**config.mk**
```make
export PLATFORM = asap7
export DESIGN_NAME = id_ex_reg
export DESIGN_NICKNAME = d
export VERILOG_FILES = /design/src/rtl/id_ex_reg.sv
export SDC_FILE = /design/constraint.sdc
export NUM_CORES = 1
export LEC_CHECK = 0
export BUFFER_PORTS_ARGS = -buffer_cell BUFx4_ASAP7_75t_R
export CAP_MARGIN = 10
export CORE_UTILIZATION = 52
export CORNER = BC
export CTS_CLUSTER_SIZE = 24
export DETAILED_ROUTE_END_ITERATION = 8
export PLACE_DENSITY = 0.82
export RECOVER_POWER = 50
export SLEW_MARGIN = 30
export SYNTH_ARGS = -nofsm -noshare
export SYNTH_HDL_FRONTEND = slang
export SYNTH_SLANG_ARGS = --single-unit
```
**constraint.sdc**
```tcl
# times in ps, capacitances in fF
create_clock -name clk_i -period 220 [get_ports clk_i]
set_clock_uncertainty 10 [all_clocks]
set_input_delay 22 -clock clk_i [delete_from_list [all_inputs] [get_ports clk_i]]
set_output_delay 22 -clock clk_i [all_outputs]
set_load 3 [all_outputs]
```
**src/rtl/id_ex_reg.sv**
```systemverilog
// ID/EX pipeline register with stall hold, flush bubble injection and a
// saturating bubble counter for performance debug.
module id_ex_reg #(
   parameter int DATA_W = 32,
   parameter int REG_AW = 5,
   parameter int CNT_W  = 16
) (
   input  logic              clk_i,
   input  logic              rst_i,
   input  logic              stall_i,
   input  logic              flush_i,
   input  logic              valid_i,
   input  logic              cnt_clr_i,
   input  logic              RegDst_i,
   input  logic [1:0]        ALUOp_i,
   input  logic              ALUSrc_i,
   input  logic              RegWrite_i,
   input  logic              MemToReg_i,
   input  logic              MemRead_i,
   input  logic              MemWrite_i,
   input  logic [DATA_W-1:0] rs_data_i,
   input  logic [DATA_W-1:0] rt_data_i,
   input  logic [DATA_W-1:0] imm_i,
   input  logic [REG_AW-1:0] rs_addr_i,
   input  logic [REG_AW-1:0] rt_addr_i,
   input  logic [REG_AW-1:0] rd_addr_i,
   output logic              RegDst_o,
   output logic [1:0]        ALUOp_o,
   output logic              ALUSrc_o,
   output logic              RegWrite_o,
   output logic              MemToReg_o,
   output logic              MemRead_o,
   output logic              MemWrite_o,
   output logic [DATA_W-1:0] rs_data_o,
   output logic [DATA_W-1:0] rt_data_o,
   output logic [DATA_W-1:0] imm_o,
   output logic [REG_AW-1:0] rs_addr_o,
   output logic [REG_AW-1:0] rt_addr_o,
   output logic [REG_AW-1:0] rd_addr_o,
   output logic              valid_o,
   output logic [CNT_W-1:0]  bubble_cnt_o
);

   logic bubble_s;
   logic ctrlEn_s;
   logic cntSat_s;

   // Classify the coming edge: bubble event and whether control may pass
   always_comb begin
      bubble_s = 1'b0;
      ctrlEn_s = 1'b0;
      if (flush_i) begin
         bubble_s = 1'b1;
      end else if (stall_i) begin
         bubble_s = 1'b0;
      end else begin
         bubble_s = ~valid_i;
         ctrlEn_s = valid_i;
      end
   end

   assign cntSat_s = &bubble_cnt_o;

   // Pipeline register: flush beats stall beats load
   always_ff @(posedge clk_i or negedge rst_i) begin
      if (!rst_i) begin
         RegDst_o   <= 1'b0;
         ALUOp_o    <= 2'b00;
         ALUSrc_o   <= 1'b0;
         RegWrite_o <= 1'b0;
         MemToReg_o <= 1'b0;
         MemRead_o  <= 1'b0;
         MemWrite_o <= 1'b0;
         rs_data_o  <= {DATA_W{1'b0}};
         rt_data_o  <= {DATA_W{1'b0}};
         imm_o      <= {DATA_W{1'b0}};
         rs_addr_o  <= {REG_AW{1'b0}};
         rt_addr_o  <= {REG_AW{1'b0}};
         rd_addr_o  <= {REG_AW{1'b0}};
         valid_o    <= 1'b0;
      end else if (flush_i) begin
         RegDst_o   <= 1'b0;
         ALUOp_o    <= 2'b00;
         ALUSrc_o   <= 1'b0;
         RegWrite_o <= 1'b0;
         MemToReg_o <= 1'b0;
         MemRead_o  <= 1'b0;
         MemWrite_o <= 1'b0;
         rs_data_o  <= {DATA_W{1'b0}};
         rt_data_o  <= {DATA_W{1'b0}};
         imm_o      <= {DATA_W{1'b0}};
         rs_addr_o  <= {REG_AW{1'b0}};
         rt_addr_o  <= {REG_AW{1'b0}};
         rd_addr_o  <= {REG_AW{1'b0}};
         valid_o    <= 1'b0;
      end else if (!stall_i) begin
         // An invalid slot keeps its operands but can never write state
         RegDst_o   <= RegDst_i & ctrlEn_s;
         ALUOp_o    <= ALUOp_i & {2{ctrlEn_s}};
         ALUSrc_o   <= ALUSrc_i & ctrlEn_s;
         RegWrite_o <= RegWrite_i & ctrlEn_s;
         MemToReg_o <= MemToReg_i & ctrlEn_s;
         MemRead_o  <= MemRead_i & ctrlEn_s;
         MemWrite_o <= MemWrite_i & ctrlEn_s;
         rs_data_o  <= rs_data_i;
         rt_data_o  <= rt_data_i;
         imm_o      <= imm_i;
         rs_addr_o  <= rs_addr_i;
         rt_addr_o  <= rt_addr_i;
         rd_addr_o  <= rd_addr_i;
         valid_o    <= valid_i;
      end
   end

   // Saturating bubble counter; clear wins over a simultaneous bubble
   always_ff @(posedge clk_i or negedge rst_i) begin
      if (!rst_i) begin
         bubble_cnt_o <= {CNT_W{1'b0}};
      end else if (cnt_clr_i) begin
         bubble_cnt_o <= {CNT_W{1'b0}};
      end else if (bubble_s && !cntSat_s) begin
         bubble_cnt_o <= bubble_cnt_o + {{(CNT_W-1){1'b0}}, 1'b1};
      end
   end

endmodule

```
# After elaboration in Yosys (flattened, before gate mapping)
# Cells that the tools add are included.
dict set report op_classes {
  add_sub_neg 1
  n_eq_ne 1
  mux 34
  bitwise 8
  n_reduce_logical 4
}
# cell count
set ops {}
lappend ops {{$mux W32} 6}
lappend ops {{$mux W16} 2}
lappend ops {{$mux W5} 6}
lappend ops {{$mux W1} 18}
lappend ops {{$add A16 B1 Y16 const B} 1}
lappend ops {{$reduce_and A16 Y1} 1}
lappend ops {{$and A1 B1 Y1} 6}
lappend ops {{$mux W2} 2}
lappend ops {{$and A2 B2 Y2} 1}
lappend ops {{$ne A2 B1 Y1 const B} 1}
lappend ops {{$reduce_bool A2 Y1} 1}
lappend ops {{$logic_and A1 B1 Y1} 1}
lappend ops {{$logic_not A1 Y1} 1}
lappend ops {{$not A1 Y1} 1}
dict set report totals {
  ff_bits 136
  in_bits 125
  output_inout_bits 136
}

# Depth between registers and ports, before layout
# Gate-level depths: netlist (run 1).
dict set report depth {
  depth_word 6
  mapped_depth 5
}

# Least setup slack after synthesis (run 1)
# OpenSTA, ideal clock, no wires.
dict set report synth_path {
  path_kind {reg-to-reg}
  startpoint {reg bubble_cnt_o[0]}
  endpoint {reg bubble_cnt_o[10]}
  setup_time_ps 14.6
  t_arrival_ps 171.2
  required_time_ps 195.4
  setup_slack_ps 24.2
  path_stages_with_launch 6
  period_less_slack_ps 195.8
  path_cell_list {DFFASRHQNx1 > OR3x2 > OR3x1 > OR5x1 > XNOR2x1 > AND2x4}
}
dict set report synth_between {
  elab_chain_cells 4
  word_cells_on_any_way 7
}
# element line
set synth_lines {}
lappend synth_lines {{from (decl)} 41} ;# output logic [CNT_W-1:0] bubble_cnt_o
lappend synth_lines {{from (signal assigned)} 118} ;# bubble_cnt_o <= {CNT_W{1'b0}};
lappend synth_lines {{from (signal assigned)} 120} ;# bubble_cnt_o <= {CNT_W{1'b0}};
lappend synth_lines {{from (signal assigned)} 122} ;# bubble_cnt_o <= bubble_cnt_o + {{(CNT_W-1){1'b0}}, 1'b1};
lappend synth_lines {{branches (longest 4 deep; another with $add A16 B1 Y16)} -}
# Several ways; the timed one is not identified. The select of a mux whose other input is x is not followed.
# A chain may end at the register's enable or synchronous reset.

# Worst setup path after layout (run 1)
dict set report layout_path {
  startpoint {reg bubble_cnt_o[13]}
  endpoint {reg bubble_cnt_o[5]}
}
dict set report layout_between {
  elab_chain_cells 4
}
# element line
set layout_lines {}
lappend layout_lines {{$reduce_and A16 Y1} 62} ;# assign cntSat_s = &bubble_cnt_o;
lappend layout_lines {{$logic_not A1 Y1} 121} ;# end else if (bubble_s && !cntSat_s) begin
lappend layout_lines {{$logic_and A1 B1 Y1} 121}
lappend layout_lines {{$reduce_bool A2 Y1 (no source line)} -}
# No other way between the ends.

==> run_results.csv, run 1 <==
group,metric,value,unit
min_path,holdPathEnd,"rs_data_o[3]",
pwr,p_comb_frac,0.251,
detailed_routing,drc,0,
yosys,syn-instance-count,721,
timing,slew-limit-headroom,0.2505,
min_path,worstHoldStart,"rs_data_i[3]",
layout,layout-drive-gt1-share,0.5870,
global_routing,grt_pass1_vias,8644,
global_routing,gr-total-overflow,0,
setup_path,cp.arrival,243,ps
die,row_count,50,
yosys,synth-seq-cells,136,
setup_path,end_kind,"flop",
timing,slew_viol_final,0,
pwr,p_int,1.654,mW
layout,fin_area,156.1,um2
yosys,syn_avg_cell_area,0.1355,um2
timing,finalHoldViolCount,0,
yosys,synth_top_area_frac,0.5276,
die,core,184.4,um2
global_routing,grt_max_degree,121,
detailed_routing,drt_iter0_drc,257,
setup_path,rrSetupSlack,13,ps
pwr,p_clk_frac,0.459,
setup_path,ff2ff_path_depth,5,
yosys,synth_area,97.72,um2
clock_tree,clkSinkCount,136,
pwr,powerDensity,14650,nW/um2
timing,period_share,0.9416,
clock_tree,clk_pin_slew,12,ps
detailed_routing,wl_per_cell,1.911,um
timing,min_period,207.2,ps
die,ios,261,
clock_tree,cts_resized,0,
clock_tree,cts_buffers,17,
die,die_h,15.71,um
detailed_routing,detail-route-antenna-nets,0,
detailed_routing,first_pass_iters,4,
die,die_w,15.71,um
die,die_area,246.7,um2
pwr,p_leak,86.52,nW
layout,layout_common_cells,"270 x BUFx2, 261 x BUFx4, 229 x AND2x2, 140 x INVx1",
clock_tree,h-tree-depth,4,
timing,setup_viol,0,
global_routing,grt_pass1_wl,4376,um
pwr,ir_drop,7.112,mV
setup_path,r2r-start,"bubble_cnt_o[13]",
setup_path,cp.required,255,ps
die,initial_core_util,0.5298,
place,dp_hpwl,1637,um
yosys,yosysWarnings,1,
place,placed_area,132.4,um2
detailed_routing,num_vias,8934,
timing,rsz0062_at_grt,"false",
clock_tree,root_buffer,"BUFx4",
layout,syn2layout_area_growth,59.73,%
pwr,switching_share,0.2762,
run_status,status,"completed",
clock_tree,cts_tree,"done",
place,port-buffer-count,260,
yosys,synthTopCellsByArea,"DFFASRHQNx1 53%, AND2x2 21%, AO21x1 10%, INVx1 6.3%, BUFx2 3.0%",
clock_tree,clock_latency,61,ps
setup_path,setup.worst_path.start_class,"flop",
pwr,pwr-share-seq,0.290,
layout,layout.cells.most_common,"BUFx2",
timing,hold_slack,3.121,ps
layout,diodes,0,
timing,worst_slew_pin_slew,239.8,ps
setup_path,cp_max_fo,4,
detailed_routing,drt-total-wl,2828,um
timing,fin_tns_setup,0,ps
place,place_congestion,0.5674,
layout,fin_nets,1492,
layout,nFillCells,692,
setup_path,r2r-end,"bubble_cnt_o[5]",
clock_tree,cts_buffer_depth,2,
yosys,yosysSeqAreaShare,0.5276,
setup_path,crit_type,"reg -> reg",
min_path,whs_path_depth,5,
yosys,yosysTopAreaCell,"DFFASRHQNx1",
timing,timing.fmax,4827,MHz
pwr,p_sw,0.6313,mW
job,max_cap_viol_count,0,
global_routing,grt.total_usage,0.1405,
detailed_routing,vias_per_cell,6.036,
yosys,synthDistinctLibCells,30,
min_path,min_path_type,"in -> reg",
[cells in the mapped netlist (all sizes together)]
cell type  number
AND2          230
AND3            7
AND5            1
AO21          117
AO31            1
AO32            8
AOI21           2
AOI211          2
BUF            40
DFFASRHQN     136
INV           140
NAND2           3
NOR2            4
NOR3            1
OA211           2
OA31            1
OAI21           3
OAI22           1
OR2             5
OR3             6
OR4             4
OR5             2
TIEHI           1
XNOR2           4
[metal layers]
metal,GRT usage,wire length (um),vias to the layer above
M5,0.04517,142,2
M2,0.2822,838,4636
M3,0.2957,1419,786
M4,0.06429,427,173
M1,-,-,3337
M7,0,0,-
M6,0,0,0
[metrics by stage]
step / utilization / instances / setup WS (ps) / power [mW]
detailed placement: 0.7179 / 1192 / 21.50 / 1.140
CTS: 0.8462 / 1471 / 18.38 / 2.277
global placement: 0.7179 / 1192 / 22.93 / 1.138
global route: 0.8462 / 1480 / 10.63 / 2.344
floorplan: - / 856 / 24.24 / 0.9389
finish: 0.8462 / 1480 / 12.85 / 2.286
[how the worst max path moves through the flow]
stage / cells after the start / endpoint / from / slack (ps)
final: 5 / bubble_cnt_o[5] / bubble_cnt_o[13] / 13
after global routing: 5 / bubble_cnt_o[5] / bubble_cnt_o[13] / 11
after CTS: 5 / bubble_cnt_o[9] / bubble_cnt_o[3] / 18
after floorplan: 5 / bubble_cnt_o[10] / bubble_cnt_o[0] / 24
after global placement: 5 / bubble_cnt_o[10] / bubble_cnt_o[3] / 23
after detailed placement: 5 / bubble_cnt_o[9] / bubble_cnt_o[3] / 22
[kinds of logic after synthesis]
group,count (synthesis),synth area share
and+or+nand+nor,263,0.2401
buffers and inverters,180,0.09251
AOI/OAI and AO/OA,137,0.1323
DFF,136,0.5276
xor gates and xnor gates,4,0.007013
other,1,0.0004476
[final cells by class]
type                            instances  area (um2)  area share
Clock buffer                           29       5.409     0.03466
Clock inverter                          3      0.2479    0.001588
Inverter                              140       6.124     0.03923
Multi-Input combinational cell        404       37.08      0.2376
Sequential cell                       136       51.55      0.3303
Tap cell                              100       2.916     0.01868
Tie cell                              136       5.949     0.03811
Timing Repair Buffer                  532       46.80      0.2999
[power by group through the flow]
stage / Clock (mW) / Sequential, mW / Combinational, mW
floorplan: 0 / 0.673 / 0.266
global placement: 0 / 0.673 / 0.465
global route: 1.08 / 0.664 / 0.595
detailed placement: 0 / 0.674 / 0.466
finish: 1.05 / 0.662 / 0.574
CTS: 1.05 / 0.662 / 0.563
[flip-flops by register name (all words and copies together) (netlist names), 2 cells and up]
register      count
ALUOp_o           2
rt_data_o        32
rs_data_o        32
rt_addr_o         5
rs_addr_o         5
rd_addr_o         5
imm_o            32
bubble_cnt_o     16
[what timing repair did]
action	4_1_cts	5_1_grt
setup buffers	0	0
hold buffers	247	9
endpoints found under the hold margin	176	5
[critical path: stages (launching register included)]
cell and delay [ps]:
DFFASRHQNx1 53, OR4x1 41, INVx1 20, AND3x1 28
OR2x2 20, OA211x2 19
Power figures use the tool's default switching activity.
==> inputs of run 2 (changes only) <==
HOLD_SLACK_MARGIN = 10.0   (was not set)
==> run_results.csv, run 2 (synthesis gave the netlist of run 1 again) <==
group,metric,value,unit
clock_tree,cts_buffer_depth,2,
global_routing,grt_pass1_wl,4378,um
layout,syn2layout_area_growth,69.22,%
place,place_congestion,0.5674,
detailed_routing,drt_iter0_drc,227,
clock_tree,cts_tree,"done",
detailed_routing,num_vias,10000,
clock_tree,cts_resized,0,
clock_tree,clock_latency,62,ps
setup_path,cp.arrival,248,ps
place,dp_hpwl,1637,um
timing,finalHoldViolCount,0,
run_status,status,"completed",
die,initial_core_util,0.5298,
die,die_area,246.7,um2
setup_path,setup.worst_path.start_class,"flop",
detailed_routing,first_pass_iters,5,
detailed_routing,drc,0,
layout,layoutNonFillerInstCount,1603,
die,core,184.4,um2
die,die_w,15.71,um
detailed_routing,drt-total-wl,3350,um
layout,layout-drive-gt1-share,0.6214,
min_path,whs_path_depth,6,
timing,min_period,212.4,ps
timing,rsz0062_at_grt,"false",
detailed_routing,wl_per_cell,2.090,um
global_routing,grt_pass1_vias,8652,
layout,top_regs,"imm_o x32, rs_data_o x32, rt_data_o x32",
layout,fin_area,165.4,um2
timing,worst_slew_pin_slew,223.5,ps
setup_path,cp.required,256,ps
place,placed_area,132.4,um2
setup_path,ff2ff_path_depth,5,
layout,fin_nets,1615,
pwr,p_sw,0.6722,mW
layout,layout.cells.most_common,"BUFx2",
timing,timing.fmax,4707,MHz
clock_tree,clk_pin_slew,12,ps
timing,period_share,0.9657,
min_path,min_path_type,"in -> reg",
timing,fin_tns_setup,0,ps
clock_tree,post_cts.repair.setup_buffers,0,
min_path,holdPathEnd,"MemWrite_o",
clock_tree,cts_hold_buf,246,
pwr,p_clk_frac,0.447,
setup_path,crit_type,"reg -> reg",
clock_tree,clkSinkCount,136,
detailed_routing,detail-route-antenna-nets,0,
pwr,p_int,1.706,mW
job,max_cap_viol_count,0,
pwr,switching_share,0.2827,
pwr,powerDensity,14380,nW/um2
place,dp_cells,1192,
global_routing,grt_max_degree,121,
pwr,p_leak,92.20,nW
die,ios,261,
pwr,p_comb_frac,0.274,
min_path,worstHoldStart,"MemWrite_i",
detailed_routing,vias_per_cell,6.238,
pwr,pwr-share-seq,0.279,
layout,diodes,0,
timing,setup_viol,0,
timing,slew-limit-headroom,0.3014,
die,row_count,50,
global_routing,gr-total-overflow,0,
timing,hold_slack,15.04,ps
clock_tree,h-tree-depth,4,
setup_path,cp_max_fo,4,
place,port-buffer-count,260,
setup_path,r2r-end,"bubble_cnt_o[5]",
die,die_h,15.71,um
timing,layout_setup_ws,7.554,ps
timing,slew_viol_final,0,
setup_path,r2r-start,"bubble_cnt_o[13]",
setup_path,end_kind,"flop",
clock_tree,root_buffer,"BUFx4",
global_routing,grt.total_usage,0.1405,
layout,nFillCells,548,
clock_tree,cts_buffers,17,
setup_path,rrSetupSlack,8,ps
pwr,ir_drop,7.487,mV
place,preCtsSetupSlack,21.50,ps
setup_path,cp-startpoint,"bubble_cnt_o[13]",
layout,layout_common_cells,"389 x BUFx2, 261 x BUFx4, 229 x AND2x2, 139 x INVx1",
[run 2: power by group through the flow]
stage | Combinational (mW) | Sequential (mW) | Clock (mW)
after floorplan | 0.266 | 0.673 | 0
after global placement | 0.465 | 0.673 | 0
after detailed placement | 0.466 | 0.674 | 0
after CTS | 0.572 | 0.662 | 1.05
after global routing | 0.672 | 0.665 | 1.09
final | 0.652 | 0.664 | 1.06
[run 2: critical path: stages (launching register included)]
cell	delay (ps)
DFFASRHQNx1	54
OR4x1	42
INVx1	21
AND3x1	28
OR2x2	20
OA211x2	19
[run 2: worst max-delay path by stage]
stage                     slack [ps]  depth (start not counted)               end
after CTS                         18                          5   bubble_cnt_o[9]
final                              8                          5   bubble_cnt_o[5]
after global routing               8                          5   bubble_cnt_o[5]
after detailed placement          22                          5   bubble_cnt_o[9]
after floorplan                   24                          5  bubble_cnt_o[10]
after global placement            23                          5  bubble_cnt_o[10]
[run 2: routing by layer]
| layer | share of wire | vias to the layer above | wire, um | track usage |
|---|---|---|---|---|
| M6 | 0 | 0 | 0 | 0 |
| M1 | - | 3581 | - | - |
| M4 | 0.16 | 198 | 530 | 0.05724 |
| M5 | 0.054 | 2 | 181 | 0.05267 |
| M2 | 0.27 | 5113 | 905 | 0.2878 |
| M7 | 0 | - | 0 | 0 |
| M3 | 0.52 | 1106 | 1731 | 0.2912 |
[run 2: metrics by stage]
stage                     total power [mW]  utilization
after global routing                 2.427       0.8965
after floorplan                     0.9389            -
after detailed placement             1.140       0.7179
after global placement               1.138       0.7179
after CTS                            2.286       0.8458
final                                2.378       0.8965
[run 2: cell type report]
| type | count | area (um2) | share of cell area |
|---|---|---|---|
| clock inverters | 3 | 0.2479 | 0.001499 |
| flip-flops and latches | 136 | 51.55 | 0.3118 |
| inverters | 140 | 6.138 | 0.03712 |
| repair buffers | 655 | 56.06 | 0.3390 |
| clock buffers | 29 | 5.409 | 0.03271 |
| well taps | 100 | 2.916 | 0.01764 |
| tie cells | 136 | 5.949 | 0.03598 |
| multi-input cells | 404 | 37.08 | 0.2242 |
==> inputs of run 3 (changes only) <==
MAX_ROUTING_LAYER = M5   (was not set)
==> run_results.csv, run 3 (synthesis gave the netlist of run 1 again) <==
group,metric,value,unit
run_status,status,"completed",
detailed_routing,drc,0,
layout,layout_common_cells,"388 x BUFx2, 261 x BUFx4, 229 x AND2x2, 139 x INVx1",
clock_tree,clkSinkCount,136,
clock_tree,post_cts.repair.setup_buffers,0,
clock_tree,cts_tree,"done",
layout,layout.cells.most_common,"BUFx2",
detailed_routing,wl_per_cell,1.977,um
place,place_congestion,0.6176,
clock_tree,clk_pin_slew,12,ps
setup_path,setup.worst_path.start_class,"flop",
place,placed_area,131.9,um2
layout,fin_nets,1615,
clock_tree,root_buffer,"BUFx4",
timing,slew_viol_final,0,
detailed_routing,detail-route-antenna-nets,0,
detailed_routing,first_pass_iters,4,
timing,rsz0062_at_grt,"false",
layout,nFillCells,592,
die,row_count,50,
global_routing,grt_pass1_wl,4320,um
die,core,184.4,um2
min_path,min_path_type,"in -> reg",
detailed_routing,drt-total-wl,3167,um
setup_path,crit_type,"reg -> reg",
detailed_routing,drt_iter0_drc,287,
clock_tree,clock_latency,63,ps
die,ios,261,
layout,fin_area,164.0,um2
setup_path,critical-path-slowest-cell,"DFFASRHQNx1",
layout,layoutNonFillerInstCount,1602,
timing,finalHoldViolCount,0,
die,initial_core_util,0.5298,
timing,worst_slew_pin_slew,215.4,ps
setup_path,cp.required,257,ps
global_routing,grt_max_degree,121,
setup_path,end_kind,"flop",
die,die_area,246.7,um2
layout,layout-drive-gt1-share,0.6212,
clock_tree,cts_buffer_depth,2,
die,die_h,15.71,um
detailed_routing,vias_per_cell,6.092,
pwr,total_power,2.175,mW
setup_path,cp.arrival,242,ps
layout,top_regs,"imm_o x32, rs_data_o x32, rt_data_o x32",
timing,setup_viol,0,
job,max_cap_viol_count,0,
timing,period_share,0.9326,
layout,multiInputGateArea,37.08,um2
pwr,powerDensity,13260,nW/um2
global_routing,grt_pass1_vias,8578,
timing,fin_tns_setup,0,ps
layout,utilization,0.8891,
global_routing,gr-total-overflow,0,
timing,slew-limit-headroom,0.3269,
place,dp_hpwl,1645,um
setup_path,cp_max_fo,4,
pwr,p_leak,90.74,nW
detailed_routing,num_vias,9759,
setup_path,path_cells,"OR4x1 -> INVx1 -> AND3x1 -> OR2x2 -> OA211x2",
die,die_w,15.71,um
timing,min_period,205.2,ps
place,port-buffer-count,260,
place,dp_cells,1190,
timing,timing.fmax,4874,MHz
clock_tree,cts_resized,0,
clock_tree,cts_buffers,17,
clock_tree,h-tree-depth,4,
setup_path,max_stage_delay,53,ps
pwr,ir_drop,6.866,mV
layout,regArea,51.55,um2
global_routing,grt.total_usage,0.1804,
layout,diodes,0,
layout,syn2layout_area_growth,67.82,%
clock_tree,cts_hold_buf,247,
[run 3: worst paths after layout]
kind	startpoint	to	slack, ps	cells past startpoint
max reg2reg	bubble_cnt_o[13]	bubble_cnt_o[5]	15	5
max in group asynchronous	rst_i	rt_data_o[5]	117	6
min in group asynchronous	rst_i	rt_data_o[28]	27	6
max	bubble_cnt_o[13]	bubble_cnt_o[5]	15	5
min reg2reg	valid_o	valid_o	39	2
min	MemRead_i	MemRead_o	14	6
[run 3: critical path, delay by kind of cell (launching register included)]
family / cells / cell delay (ps)
flip-flops: 1 / 53
buffers and inverters: 1 / 21
AND/OR/NAND/NOR: 3 / 86
AO/OA/AOI/OAI: 1 / 18
[run 3: area by class of cell]
| type | instances | area share |
|---|---|---|
| Tie cell | 136 | 0.03628 |
| Clock inverter | 12 | 0.005868 |
| Inverter | 140 | 0.03743 |
| Clock buffer | 19 | 0.02143 |
| Multi-Input combinational cell | 404 | 0.2261 |
| Timing Repair Buffer | 655 | 0.3407 |
| Tap cell | 100 | 0.01778 |
| Sequential cell | 136 | 0.3144 |
[run 3: layer usage]
| layer | GRT usage | vias to the layer above | wire length (um) |
|---|---|---|---|
| M7 | - | - | 0 |
| M2 | 0.2918 | 5127 | 928 |
| M6 | - | 0 | 0 |
| M4 | 0.05820 | 164 | 438 |
| M3 | 0.2825 | 885 | 1657 |
| M1 | - | 3583 | - |
| M5 | 0.04750 | 0 | 142 |
[run 3: per-stage QoR]
step | hold WS, ps | worst slack (ps)
floorplan | -4.904 | 24.24
global placement | 28.55 | 23.04
detailed placement | 28.97 | 21.69
CTS | -20.92 | 19.29
global route | 12.33 | 11.64
finish | 14.05 | 14.83
[run 3: power by group]
group	switching (mW)	internal [mW]
sequential	0.0154	0.647
clock	0.393	0.470
combinational	0.273	0.376
